--- config.mk ---
export PLATFORM = ihp-sg13g2
export DESIGN_NAME = scan_decoder
export DESIGN_NICKNAME = d
export VERILOG_FILES = /design/src/rtl/scan_decoder.sv
export SDC_FILE = /design/constraint.sdc
export NUM_CORES = 1
export LEC_CHECK = 0
export ABC_AREA = 0
export BUFFER_PORTS_ARGS = -buffer_cell sg13g2_buf_1
export CORE_AREA = 18 18 81 84
export DETAILED_ROUTE_END_ITERATION = 10
export DIE_AREA = 0 0 99 102
export MAX_ROUTING_LAYER = Metal4
export PLACE_DENSITY = 0.49
export SLEW_MARGIN = 25
export SYNTH_ARGS = -nofsm -noshare
export SYNTH_HDL_FRONTEND = slang
export SYNTH_SLANG_ARGS = --single-unit
--- constraint.sdc ---
create_clock -name clk -period 1.4 [get_ports clk]
set_input_delay 0.07 -clock clk [delete_from_list [all_inputs] [get_ports clk]]
set_output_delay 0.07 -clock clk [all_outputs]
set_load 0.05 [all_outputs]
--- src/rtl/scan_decoder.sv ---
// scan_decoder: binary-to-one-hot decoder with registered outputs.
// DIRECT mode decodes sel with one cycle of latency; SCAN mode walks an
// internal index across every output, holding each one for DWELL cycles.
// en=0 blanks the output and freezes the scan position and dwell count.
module scan_decoder #(
    parameter int IN_W  = 2,
    parameter int DWELL = 4
) (
    input  logic                   clk,
    input  logic                   rst_n,
    input  logic                   en,
    input  logic                   mode,
    input  logic [IN_W-1:0]        sel,
    input  logic                   load,
    output logic [(1<<IN_W)-1:0]   out,
    output logic [IN_W-1:0]        idx,
    output logic                   wrap
);

    localparam int OUT_W = 1 << IN_W;
    localparam int CNT_W = (DWELL > 1) ? $clog2(DWELL) : 1;

    localparam logic [CNT_W-1:0] CNT_LAST = CNT_W'(DWELL - 1);
    localparam logic [IN_W-1:0]  IDX_LAST = '1;

    typedef enum logic [1:0] {
        ST_OFF = 2'd0,
        ST_DIR = 2'd1,
        ST_SCN = 2'd2
    } state_e;

    state_e             st_q,   st_d;
    logic [IN_W-1:0]    idx_q,  idx_d;
    logic [CNT_W-1:0]   cnt_q,  cnt_d;
    logic [OUT_W-1:0]   out_q,  out_d;
    logic               wrap_q, wrap_d;

    // Next state, index, dwell count and outputs, all from the current inputs.
    always_comb begin
        st_d   = ST_OFF;
        idx_d  = idx_q;
        cnt_d  = cnt_q;
        wrap_d = 1'b0;

        if (en) begin
            st_d = mode ? ST_SCN : ST_DIR;
        end

        case (st_d)
            ST_DIR: begin
                idx_d = sel;
                cnt_d = '0;
            end
            ST_SCN: begin
                if (load) begin
                    idx_d = sel;
                    cnt_d = '0;
                end else if (cnt_q == CNT_LAST) begin
                    cnt_d  = '0;
                    idx_d  = idx_q + 1'b1;
                    wrap_d = (idx_q == IDX_LAST);
                end else begin
                    cnt_d = cnt_q + 1'b1;
                end
            end
            default: begin
                // OFF: index and dwell count hold so a later re-enable resumes.
                idx_d = idx_q;
                cnt_d = cnt_q;
            end
        endcase

        // Output is decoded from the next index, so it is one-hot or zero only.
        out_d = (st_d == ST_OFF) ? '0 : (OUT_W'(1) << idx_d);
    end

    // State and output registers with asynchronous active-low clear.
    always_ff @(posedge clk or negedge rst_n) begin
        if (!rst_n) begin
            st_q   <= ST_OFF;
            idx_q  <= '0;
            cnt_q  <= '0;
            out_q  <= '0;
            wrap_q <= 1'b0;
        end else begin
            st_q   <= st_d;
            idx_q  <= idx_d;
            cnt_q  <= cnt_d;
            out_q  <= out_d;
            wrap_q <= wrap_d;
        end
    end

    assign out  = out_q;
    assign idx  = idx_q;
    assign wrap = wrap_q;

endmodule

==> impl_metrics.py, run 1 <==
metrics = {
    "status": {
        "status": "complete, no violations",
    },
    "finish": {
        "diodes": 0,
        "instances_no_fill": 75,
        "syn_to_final_growth_pct": 14.3,
        "nNetsFinal": 83,
        "nFillCells": 289,
        "drive_gt1_share_pct": 9.33,
        "stdcell_area_um2": 1050,
    },
    "clock_network": {
        "cts_tree": "done",
        "cts_hold_buffers": 0,
        "numCtsBuffers": 3,
        "cts_max_path_buffers": 2,
        "htree_levels": 1,
        "clkLatencyLatePin_ns": 0.16,
        "ctsResizeCount": 0,
        "cts_setup_buffers": 0,
        "clock_sinks": 9,
        "cts.clk_slew.worst_paths_ns": 0.05,
        "cts_root_buffer": "buf_2",
    },
    "worst_setup_path": {
        "arrival_ns": 0.86,
        "cp_slowest_cell": "dfrbpq_1",
        "rr_worst_depth": 4,
        "timing.rr.end": "wrap",
        "r2r-start": "idx[0]",
        "slowest_delay_ns": 0.21,
        "path_class": "reg -> reg",
        "endpoint": "wrap",
        "critPathCaptureType": "register",
        "worst-r2r-setup-slack_ns": 0.59,
        "cp_cell_sequence": "buf_1 -> nand3_1 -> nor3_2 -> and2_1",
        "worst-path-max-fanout": 7,
        "worstPathRequired_ns": 1.44,
        "cp-start-kind": "register",
        "cp-startpoint": "idx[0]",
    },
    "placed_design": {
        "hpwl_um": 1340,
        "port_buffers": 13,
        "place_area_um2": 1010,
        "globalplace.congestion": 0.580,
        "place_inst": 71,
        "pre_cts_ws_ns": 0.540,
    },
    "routing": {
        "antenna_left": 0,
        "dr.pass1.iters": 4,
        "drc": 0,
        "vias": 447,
        "first_iter_violations": 27,
        "wl_per_cell_um": 21.8,
        "post_drt_via_cell_ratio": 5.96,
        "wirelength_um": 1630,
    },
    "yosys": {
        "netlist_instances": 55,
        "yosysTopAreaCellShare_pct": 48.1,
        "synthFlopType": "dfrbpq_1",
        "synthTopCellsByCount": "9 x dfrbpq_1, 6 x o21ai_1, 5 x nand3_1",
        "synth_area_leaders": "dfrbpq_1 48%, o21ai_1 5.9%, nand3_1 5.0%",
        "syn_area_um2": 916,
        "yosysTopAreaCell": "dfrbpq_1",
        "synthesis.nets": 62,
        "synth_most_common_cell": "dfrbpq_1",
        "yosys_warnings": 1,
        "avgSynthCellArea_um2": 16.7,
        "yosysSeqAreaShare_pct": 48.1,
        "ys_types": 26,
        "ys_ff_latch": 9,
    },
    "hold_path": {
        "hp-class": "in -> async",
    },
    "global_routing": {
        "grt_max_degree": 9,
        "grt_pass1_vias": 481,
        "grt_overflow_total": 0,
        "grt_pass1_wl_um": 2740,
        "antenna_found_initial": 0,
        "grt_usage_pct": 3.50,
    },
    "die": {
        "design.core.area_um2": 4010,
        "die_h_um": 102,
        "n_tap_cell": 0,
        "rows": 17,
        "start_util_pct": 22.9,
        "dieArea_um2": 10100,
        "die_w_um": 99,
        "pin_count": 14,
    },
    "pwr": {
        "peakVddDrop_mv": 0.449,
        "pwr-share-comb_pct": 16.6,
        "p_leak_nw": 187,
        "p_switching_w": 0.000126,
        "p_seq_share_pct": 65.9,
        "p_per_area_nw_per_um2": 542,
        "sw_frac_of_total_pct": 22.1,
        "internal_power_w": 0.000442,
        "pwr-share-clk_pct": 17.5,
    },
    "timing": {
        "skew_ns": 0.000901,
        "rsz0062_at_grt": "no",
        "worstMarginPinSlew_ns": 0.227,
        "drv_slew": 0,
        "hold_viol_final": 0,
        "slew_headroom_pct": 91.0,
        "setup_ws_ns": 0.585,
        "setup_viol": 0,
        "drv_fanout": 0,
        "min_period_ns": 0.815,
        "holdWs_ns": 0.0875,
        "max_freq_mhz": 1230,
        "post-route-period-util_pct": 58.2,
        "finalSetupTns_ns": 0,
    },
    "flow_run": {
        "maxCapViolations": 0,
    },
}
-- routing by layer --
layer   vias up  GRT usage [%]  wire length (um)
Metal1      243              -                 -
Metal2      202           5.74               771
Metal3        2           4.50               856
Metal4        0              0                 6
Metal5        -              -                 0
-- worst max-delay path: cells and delay by family, from the launching register on --
| family | cells | cell delay (ns) |
|---|---|---|
| buf+inv | 1 | 0.15 |
| flops | 1 | 0.21 |
| simple gates | 3 | 0.35 |
-- power groups by stage --
stage | clock, W | combinational, W | sequential [W]
after floorplan | 0 | 0.0000469 | 0.000405
after global placement | 0 | 0.0000964 | 0.000379
after detailed placement | 0 | 0.0000957 | 0.000380
after CTS | 0.000102 | 0.0000959 | 0.000374
after global routing | 0.000114 | 0.000106 | 0.000375
final | 0.0000995 | 0.0000944 | 0.000374
-- area by class of cell --
class                   instances  area [um2]  share of cell area (%)
flip-flops and latches          9         441                    42.1
multi-input cells              41         426                    40.7
repair buffers                 18         131                    12.5
clock buffers                   3        27.2                    2.60
inverters                       3        16.3                    1.56
clock inverters                 1        5.44                   0.520
-- placed cells by master (no fill, tap or decap) --
| master | n |
|---|---|
| a22oi_1 | 2 |
| nand3_1 | 5 |
| mux2_1 | 1 |
| inv_1 | 4 |
| nand4_1 | 2 |
| buf_1 | 18 |
| nand2b_2 | 1 |
| or4_1 | 1 |
| nand2_1 | 1 |
| or2_1 | 1 |
| a221oi_1 | 1 |
| nor2b_2 | 1 |
| o21ai_1 | 6 |
| nand2_2 | 1 |
| buf_2 | 3 |
| nor3_1 | 2 |
| nor2b_1 | 1 |
| a21oi_1 | 2 |
| and2_1 | 2 |
| nand2b_1 | 3 |
| a21o_1 | 2 |
| dfrbpq_1 | 9 |
| nor2_1 | 3 |
| xor2_1 | 1 |
| nor3_2 | 1 |
| and3_1 | 1 |
-- registers in the layout (all words and copies together) (netlist names) --
name and flops:
cnt_q 2, idx 2, out 4, wrap 1
-- how the worst min path moves through the flow --
stage	from	endpoint	cells after the start
after global placement	rst_n	out[2]	1
final	rst_n	out[2]	1
after floorplan	rst_n	cnt_q[0]	0
after global routing	rst_n	out[2]	1
after CTS	rst_n	out[2]	1
after detailed placement	rst_n	out[2]	1
-- kinds of logic after synthesis --
family          Yosys count  share of synthesized area, %
xor+xnor                  1                          1.58
simple gates             26                          28.3
compound gates           13                          14.6
buf+inv                   5                          5.35
flops                     9                          48.1
mux                       1                          1.98
-- per-stage QoR --
step / total power [W] / util [%]
finish: 0.000568 / 26.1
global route: 0.000595 / 26.1
CTS: 0.000572 / 26.1
detailed placement: 0.000475 / 25.3
global placement: 0.000475 / 25.3
floorplan: 0.000452 / -
No activity file was read; power rests on OpenSTA's default activity.
==> run 2, diff against run 1 <==
==> constraint.sdc (replaced) <==
create_clock -name clk -period 0.8 [get_ports clk]
set_input_delay 0.04 -clock clk [delete_from_list [all_inputs] [get_ports clk]]
set_output_delay 0.04 -clock clk [all_outputs]
set_load 0.05 [all_outputs]
==> run 2 against run 1 <==
Compared with the run above:
- global-route usage fell by 0.058 points
- final cell count stayed put
- sequential share of layout area down 0.59 points
- core utilization is 0.59 points higher
==> impl_metrics.py, run 2 (synthesis results as in run 1) <==
metrics = {
    "status": {
        "status": "complete, no violations",
    },
    "pwr": {
        "pwr-share-clk_pct": 17.7,
        "p_switching_w": 0.000228,
        "peakVddDrop_mv": 4.47,
        "total_power_w": 0.00101,
        "p_leak_nw": 184,
        "internal_power_w": 0.000782,
        "p_per_area_nw_per_um2": 944,
        "sw_frac_of_total_pct": 22.5,
        "p_seq_share_pct": 66.2,
        "pwr-share-comb_pct": 16.1,
    },
    "routing": {
        "wl_per_cell_um": 22.1,
        "dr.pass1.iters": 4,
        "first_iter_violations": 31,
        "post_drt_via_cell_ratio": 6.13,
        "wirelength_um": 1650,
        "vias": 460,
        "antenna_left": 0,
        "drc": 0,
    },
    "flow_run": {
        "maxCapViolations": 0,
    },
    "placed_design": {
        "pre_cts_ws_ns": 0.0627,
        "hpwl_um": 1310,
        "globalplace.congestion": 0.586,
        "place_inst": 71,
        "port_buffers": 13,
    },
    "global_routing": {
        "grt_pass1_wl_um": 2770,
        "grt_max_degree": 9,
        "grt_usage_pct": 3.44,
        "grt_pass1_vias": 504,
        "grt_overflow_total": 0,
        "antenna_found_initial": 0,
    },
    "worst_setup_path": {
        "path_class": "reg -> out",
        "timing.rr.end": "out[3]",
        "arrival_ns": 0.69,
        "r2r-start": "cnt_q[1]",
        "rr_worst_depth": 3,
        "worst-r2r-setup-slack_ns": 0.07,
        "cp-start-kind": "register",
        "worst-path-max-fanout": 8,
        "worstPathRequired_ns": 0.76,
        "critPathCaptureType": "output port",
    },
    "finish": {
        "mostFrequentLayoutCell": "buf_1",
        "largest_reg_flops": 4,
        "final_cell_mix": "15 x buf_1, 7 x dfrbpq_1, 6 x o21ai_1",
        "drive_gt1_share_pct": 16.0,
        "diodes": 0,
        "syn_to_final_growth_pct": 16.8,
        "instances_no_fill": 75,
        "nNetsFinal": 83,
    },
    "timing": {
        "setup_viol": 0,
        "drv_fanout": 0,
        "drv_slew": 0,
        "max_freq_mhz": 1360,
        "min_period_ns": 0.735,
        "worstMarginPinSlew_ns": 0.224,
        "finalSetupTns_ns": 0,
        "setup_ws_ns": 0.0650,
        "hold_viol_final": 0,
        "skew_ns": 0.000973,
        "post-route-period-util_pct": 91.9,
        "rsz0062_at_grt": "no",
        "slew_headroom_pct": 91.1,
    },
    "die": {
        "rows": 17,
        "die_h_um": 102,
        "start_util_pct": 22.9,
        "n_tap_cell": 0,
        "dieArea_um2": 10100,
        "pin_count": 14,
        "design.core.area_um2": 4010,
        "die_w_um": 99,
    },
    "clock_network": {
        "cts_max_path_buffers": 2,
        "htree_levels": 1,
        "cts_root_buffer": "buf_2",
        "cts_tree": "done",
        "clkLatencyLatePin_ns": 0.16,
        "numCtsBuffers": 3,
        "cts_hold_buffers": 0,
        "clock_sinks": 9,
        "cts.clk_slew.worst_paths_ns": 0.06,
        "cts_setup_buffers": 0,
    },
    "hold_path": {
        "min_from": "sel[1]",
        "hp-class": "in -> reg",
        "hold_end": "out[3]",
        "holdPathStages": 3,
    },
}
==> run 2: cell count changes in the layout (fill, tap and decap cells not counted) <==
cell | before | now
buf_1 | 18 | 15
buf_8 | 0 | 1
buf_2 | 3 | 5
dfrbpq_1 | 9 | 7
dfrbpq_2 | 0 | 2
==> run 2: through the flow <==
stage,cell area (um2),hold slack (ns),utilization (%)
final,1070,0.112,26.7
after floorplan,918,0.137,-
after global routing,1070,0.123,26.7
after global placement,1030,0.282,25.8
after CTS,1070,0.113,26.6
after detailed placement,1030,0.286,25.8
==> run 2: metal layers <==
metal,wire length [um],vias to the layer above,global-route usage [%]
Metal4,4,0,0
Metal5,0,-,-
Metal3,901,4,4.46
Metal1,-,243,-
Metal2,747,213,5.59
==> run 2: critical path, stage by stage (launching register included) <==
cell and delay [ns]:
dfrbpq_1 0.27, buf_1 0.12, buf_2 0.15
==> run 2: how the worst max path moves through the flow <==
| stage | startpoint | to | slack (ns) | cells past startpoint |
|---|---|---|---|---|
| after floorplan | idx[1] | out[0] | 0.01 | 3 |
| after global placement | cnt_q[0] | out[1] | 0.08 | 3 |
| after detailed placement | cnt_q[0] | out[3] | 0.06 | 3 |
| after CTS | idx[1] | idx[1] | 0.006 | 2 |
| after global routing | idx[1] | idx[1] | 0.005 | 2 |
| final | idx[1] | idx[1] | 0.07 | 2 |
==> run 2: area by class of cell <==
| cell class | count | area (um2) |
|---|---|---|
| fillers | 291 | 2940 |
| multi-input cells | 41 | 426 |
| flip-flops and latches | 9 | 445 |
| clock inverters | 1 | 5.44 |
| inverters | 3 | 16.3 |
| repair buffers | 18 | 151 |
| clock buffers | 3 | 27.2 |
==> run 2: repair_timing <==
action,in CTS,in global routing
hold endpoints to repair,0,0
endpoints found under the setup margin,0,4
gates resized for setup,0,2
==> run 2: power by group through the flow <==
stage,Combinational (W),Sequential [W],Clock (W)
floorplan,0.0000818,0.000712,0
global placement,0.000162,0.000677,0
detailed placement,0.000163,0.000676,0
CTS,0.000163,0.000666,0.000185
global route,0.000180,0.000671,0.000205
finish,0.000163,0.000669,0.000179
==> run 3, diff against run 2 <==
--- a/config.mk
+++ b/config.mk
@@ -10,7 +10,6 @@
 export CORE_AREA = 18 18 81 84
 export DETAILED_ROUTE_END_ITERATION = 10
 export DIE_AREA = 0 0 99 102
-export MAX_ROUTING_LAYER = Metal4
 export PLACE_DENSITY = 0.49
 export SLEW_MARGIN = 25
 export SYNTH_ARGS = -nofsm -noshare
==> run 3 against run 2 <==
Compared with the run above:
- sequential cell count unchanged
- design area unchanged
- largest power group unchanged
- largest cell class unchanged
- clock skew is essentially flat
==> impl_metrics.py, run 3 (synthesis results as in run 1) <==
metrics = {
    "finish": {
        "final_cell_mix": "15 x buf_1, 7 x dfrbpq_1, 6 x o21ai_1",
        "drive_gt1_share_pct": 16.0,
        "nNetsFinal": 83,
        "nFillCells": 291,
        "final_util_pct": 26.7,
        "syn_to_final_growth_pct": 16.8,
        "mostFrequentLayoutCell": "buf_1",
        "instances_no_fill": 75,
        "diodes": 0,
        "largest_reg_flops": 4,
    },
    "hold_path": {
        "hold_end": "out[3]",
        "holdPathStages": 3,
        "hp-class": "in -> reg",
        "min_from": "sel[1]",
    },
    "timing": {
        "min_period_ns": 0.739,
        "worstMarginPinSlew_ns": 0.224,
        "rsz0062_at_grt": "no",
        "drv_slew": 0,
        "drv_fanout": 0,
        "hold_viol_final": 0,
        "slew_headroom_pct": 91.1,
        "setup_ws_ns": 0.0613,
        "skew_ns": 0.000933,
        "max_freq_mhz": 1350,
        "post-route-period-util_pct": 92.3,
        "finalSetupTns_ns": 0,
        "setup_viol": 0,
    },
    "global_routing": {
        "grt_overflow_total": 0,
        "grt_usage_pct": 2.49,
        "grt_pass1_vias": 500,
        "antenna_found_initial": 0,
        "grt_max_degree": 9,
        "grt_pass1_wl_um": 2770,
    },
    "routing": {
        "wl_per_cell_um": 22.0,
        "antenna_left": 0,
        "post_drt_via_cell_ratio": 6.15,
        "first_iter_violations": 38,
        "drc": 0,
        "wirelength_um": 1650,
        "dr.pass1.iters": 4,
        "vias": 461,
    },
    "die": {
        "rows": 17,
        "die_h_um": 102,
        "start_util_pct": 22.9,
        "design.core.area_um2": 4010,
        "n_tap_cell": 0,
        "die_w_um": 99,
        "dieArea_um2": 10100,
        "pin_count": 14,
    },
    "placed_design": {
        "port_buffers": 13,
        "hpwl_um": 1310,
        "globalplace.congestion": 0.472,
        "place_inst": 71,
        "pre_cts_ws_ns": 0.0627,
    },
    "worst_setup_path": {
        "cp_slowest_cell": "dfrbpq_1",
        "worst-r2r-setup-slack_ns": 0.08,
        "timing.rr.end": "out[3]",
        "cp_cell_sequence": "buf_1 -> buf_2",
        "rr_worst_depth": 3,
        "r2r-start": "cnt_q[1]",
        "path_class": "reg -> out",
        "critPathCaptureType": "output port",
        "worstPathRequired_ns": 0.76,
        "cp-start-kind": "register",
        "arrival_ns": 0.70,
        "slowest_delay_ns": 0.28,
        "worst-path-max-fanout": 8,
    },
    "clock_network": {
        "cts.clk_slew.worst_paths_ns": 0.06,
        "clock_sinks": 9,
        "numCtsBuffers": 3,
        "cts_root_buffer": "buf_2",
        "cts_tree": "done",
        "cts_setup_buffers": 0,
        "clkLatencyLatePin_ns": 0.16,
        "htree_levels": 1,
        "cts_max_path_buffers": 2,
    },
    "pwr": {
        "peakVddDrop_mv": 4.47,
        "p_per_area_nw_per_um2": 943,
        "p_leak_nw": 184,
        "total_power_w": 0.00101,
    },
    "status": {
        "status": "complete, no violations",
    },
    "flow_run": {
        "maxCapViolations": 0,
    },
}
-- run 3: cell type report --
| type | count | area (um2) | area share (%) |
|---|---|---|---|
| Multi-Input combinational cell | 41 | 426 | 39.8 |
| Inverter | 3 | 16.3 | 1.53 |
| Sequential cell | 9 | 445 | 41.5 |
| Timing Repair Buffer | 18 | 151 | 14.1 |
| Clock buffer | 3 | 27.2 | 2.54 |
| Clock inverter | 1 | 5.44 | 0.508 |
-- run 3: through the flow --
stage               area, um2  hold slack, ns
finish                   1070           0.110
global placement         1030           0.282
global route             1070           0.123
CTS                      1070           0.113
detailed placement       1030           0.286
floorplan                 918           0.137
-- run 3: worst max-delay path by stage --
| stage | from | depth (start not counted) | end |
|---|---|---|---|
| 2_1_floorplan | idx[1] | 3 | out[0] |
| 3_3_place_gp | cnt_q[0] | 3 | out[1] |
| 3_5_place_dp | cnt_q[0] | 3 | out[3] |
| 4_1_cts | idx[1] | 2 | idx[1] |
| 5_1_grt | idx[1] | 2 | idx[1] |
| 6_report | idx[1] | 2 | idx[1] |
-- run 3: report_power, final --
group | total [W] | switching (W) | internal (W)
Clock | 0.000178 | 0.0000999 | 0.0000783
Combinational | 0.000162 | 0.000103 | 0.0000596
Sequential | 0.000669 | 0.0000247 | 0.000644
Total | 0.00101 | 0.000227 | 0.000782
-- run 3: per-layer routing --
metal | wire length (um) | global-route usage [%] | vias up
Metal1 | - | - | 243
Metal2 | 735 | 5.59 | 214
Metal3 | 902 | 4.46 | 4
Metal4 | 12 | 0 | 0
Metal5 | 0 | 0 | -
-- run 3: repair_timing --
action / CTS / global route
hold buffers: 0 / 0
resized for setup: 0 / 2
setup endpoints to repair: 0 / 4
-- run 3: critical path, delay by kind of cell (launching register included) --
kind / cells / cell delay, ns
DFF: 1 / 0.28
buffers and inverters: 2 / 0.27
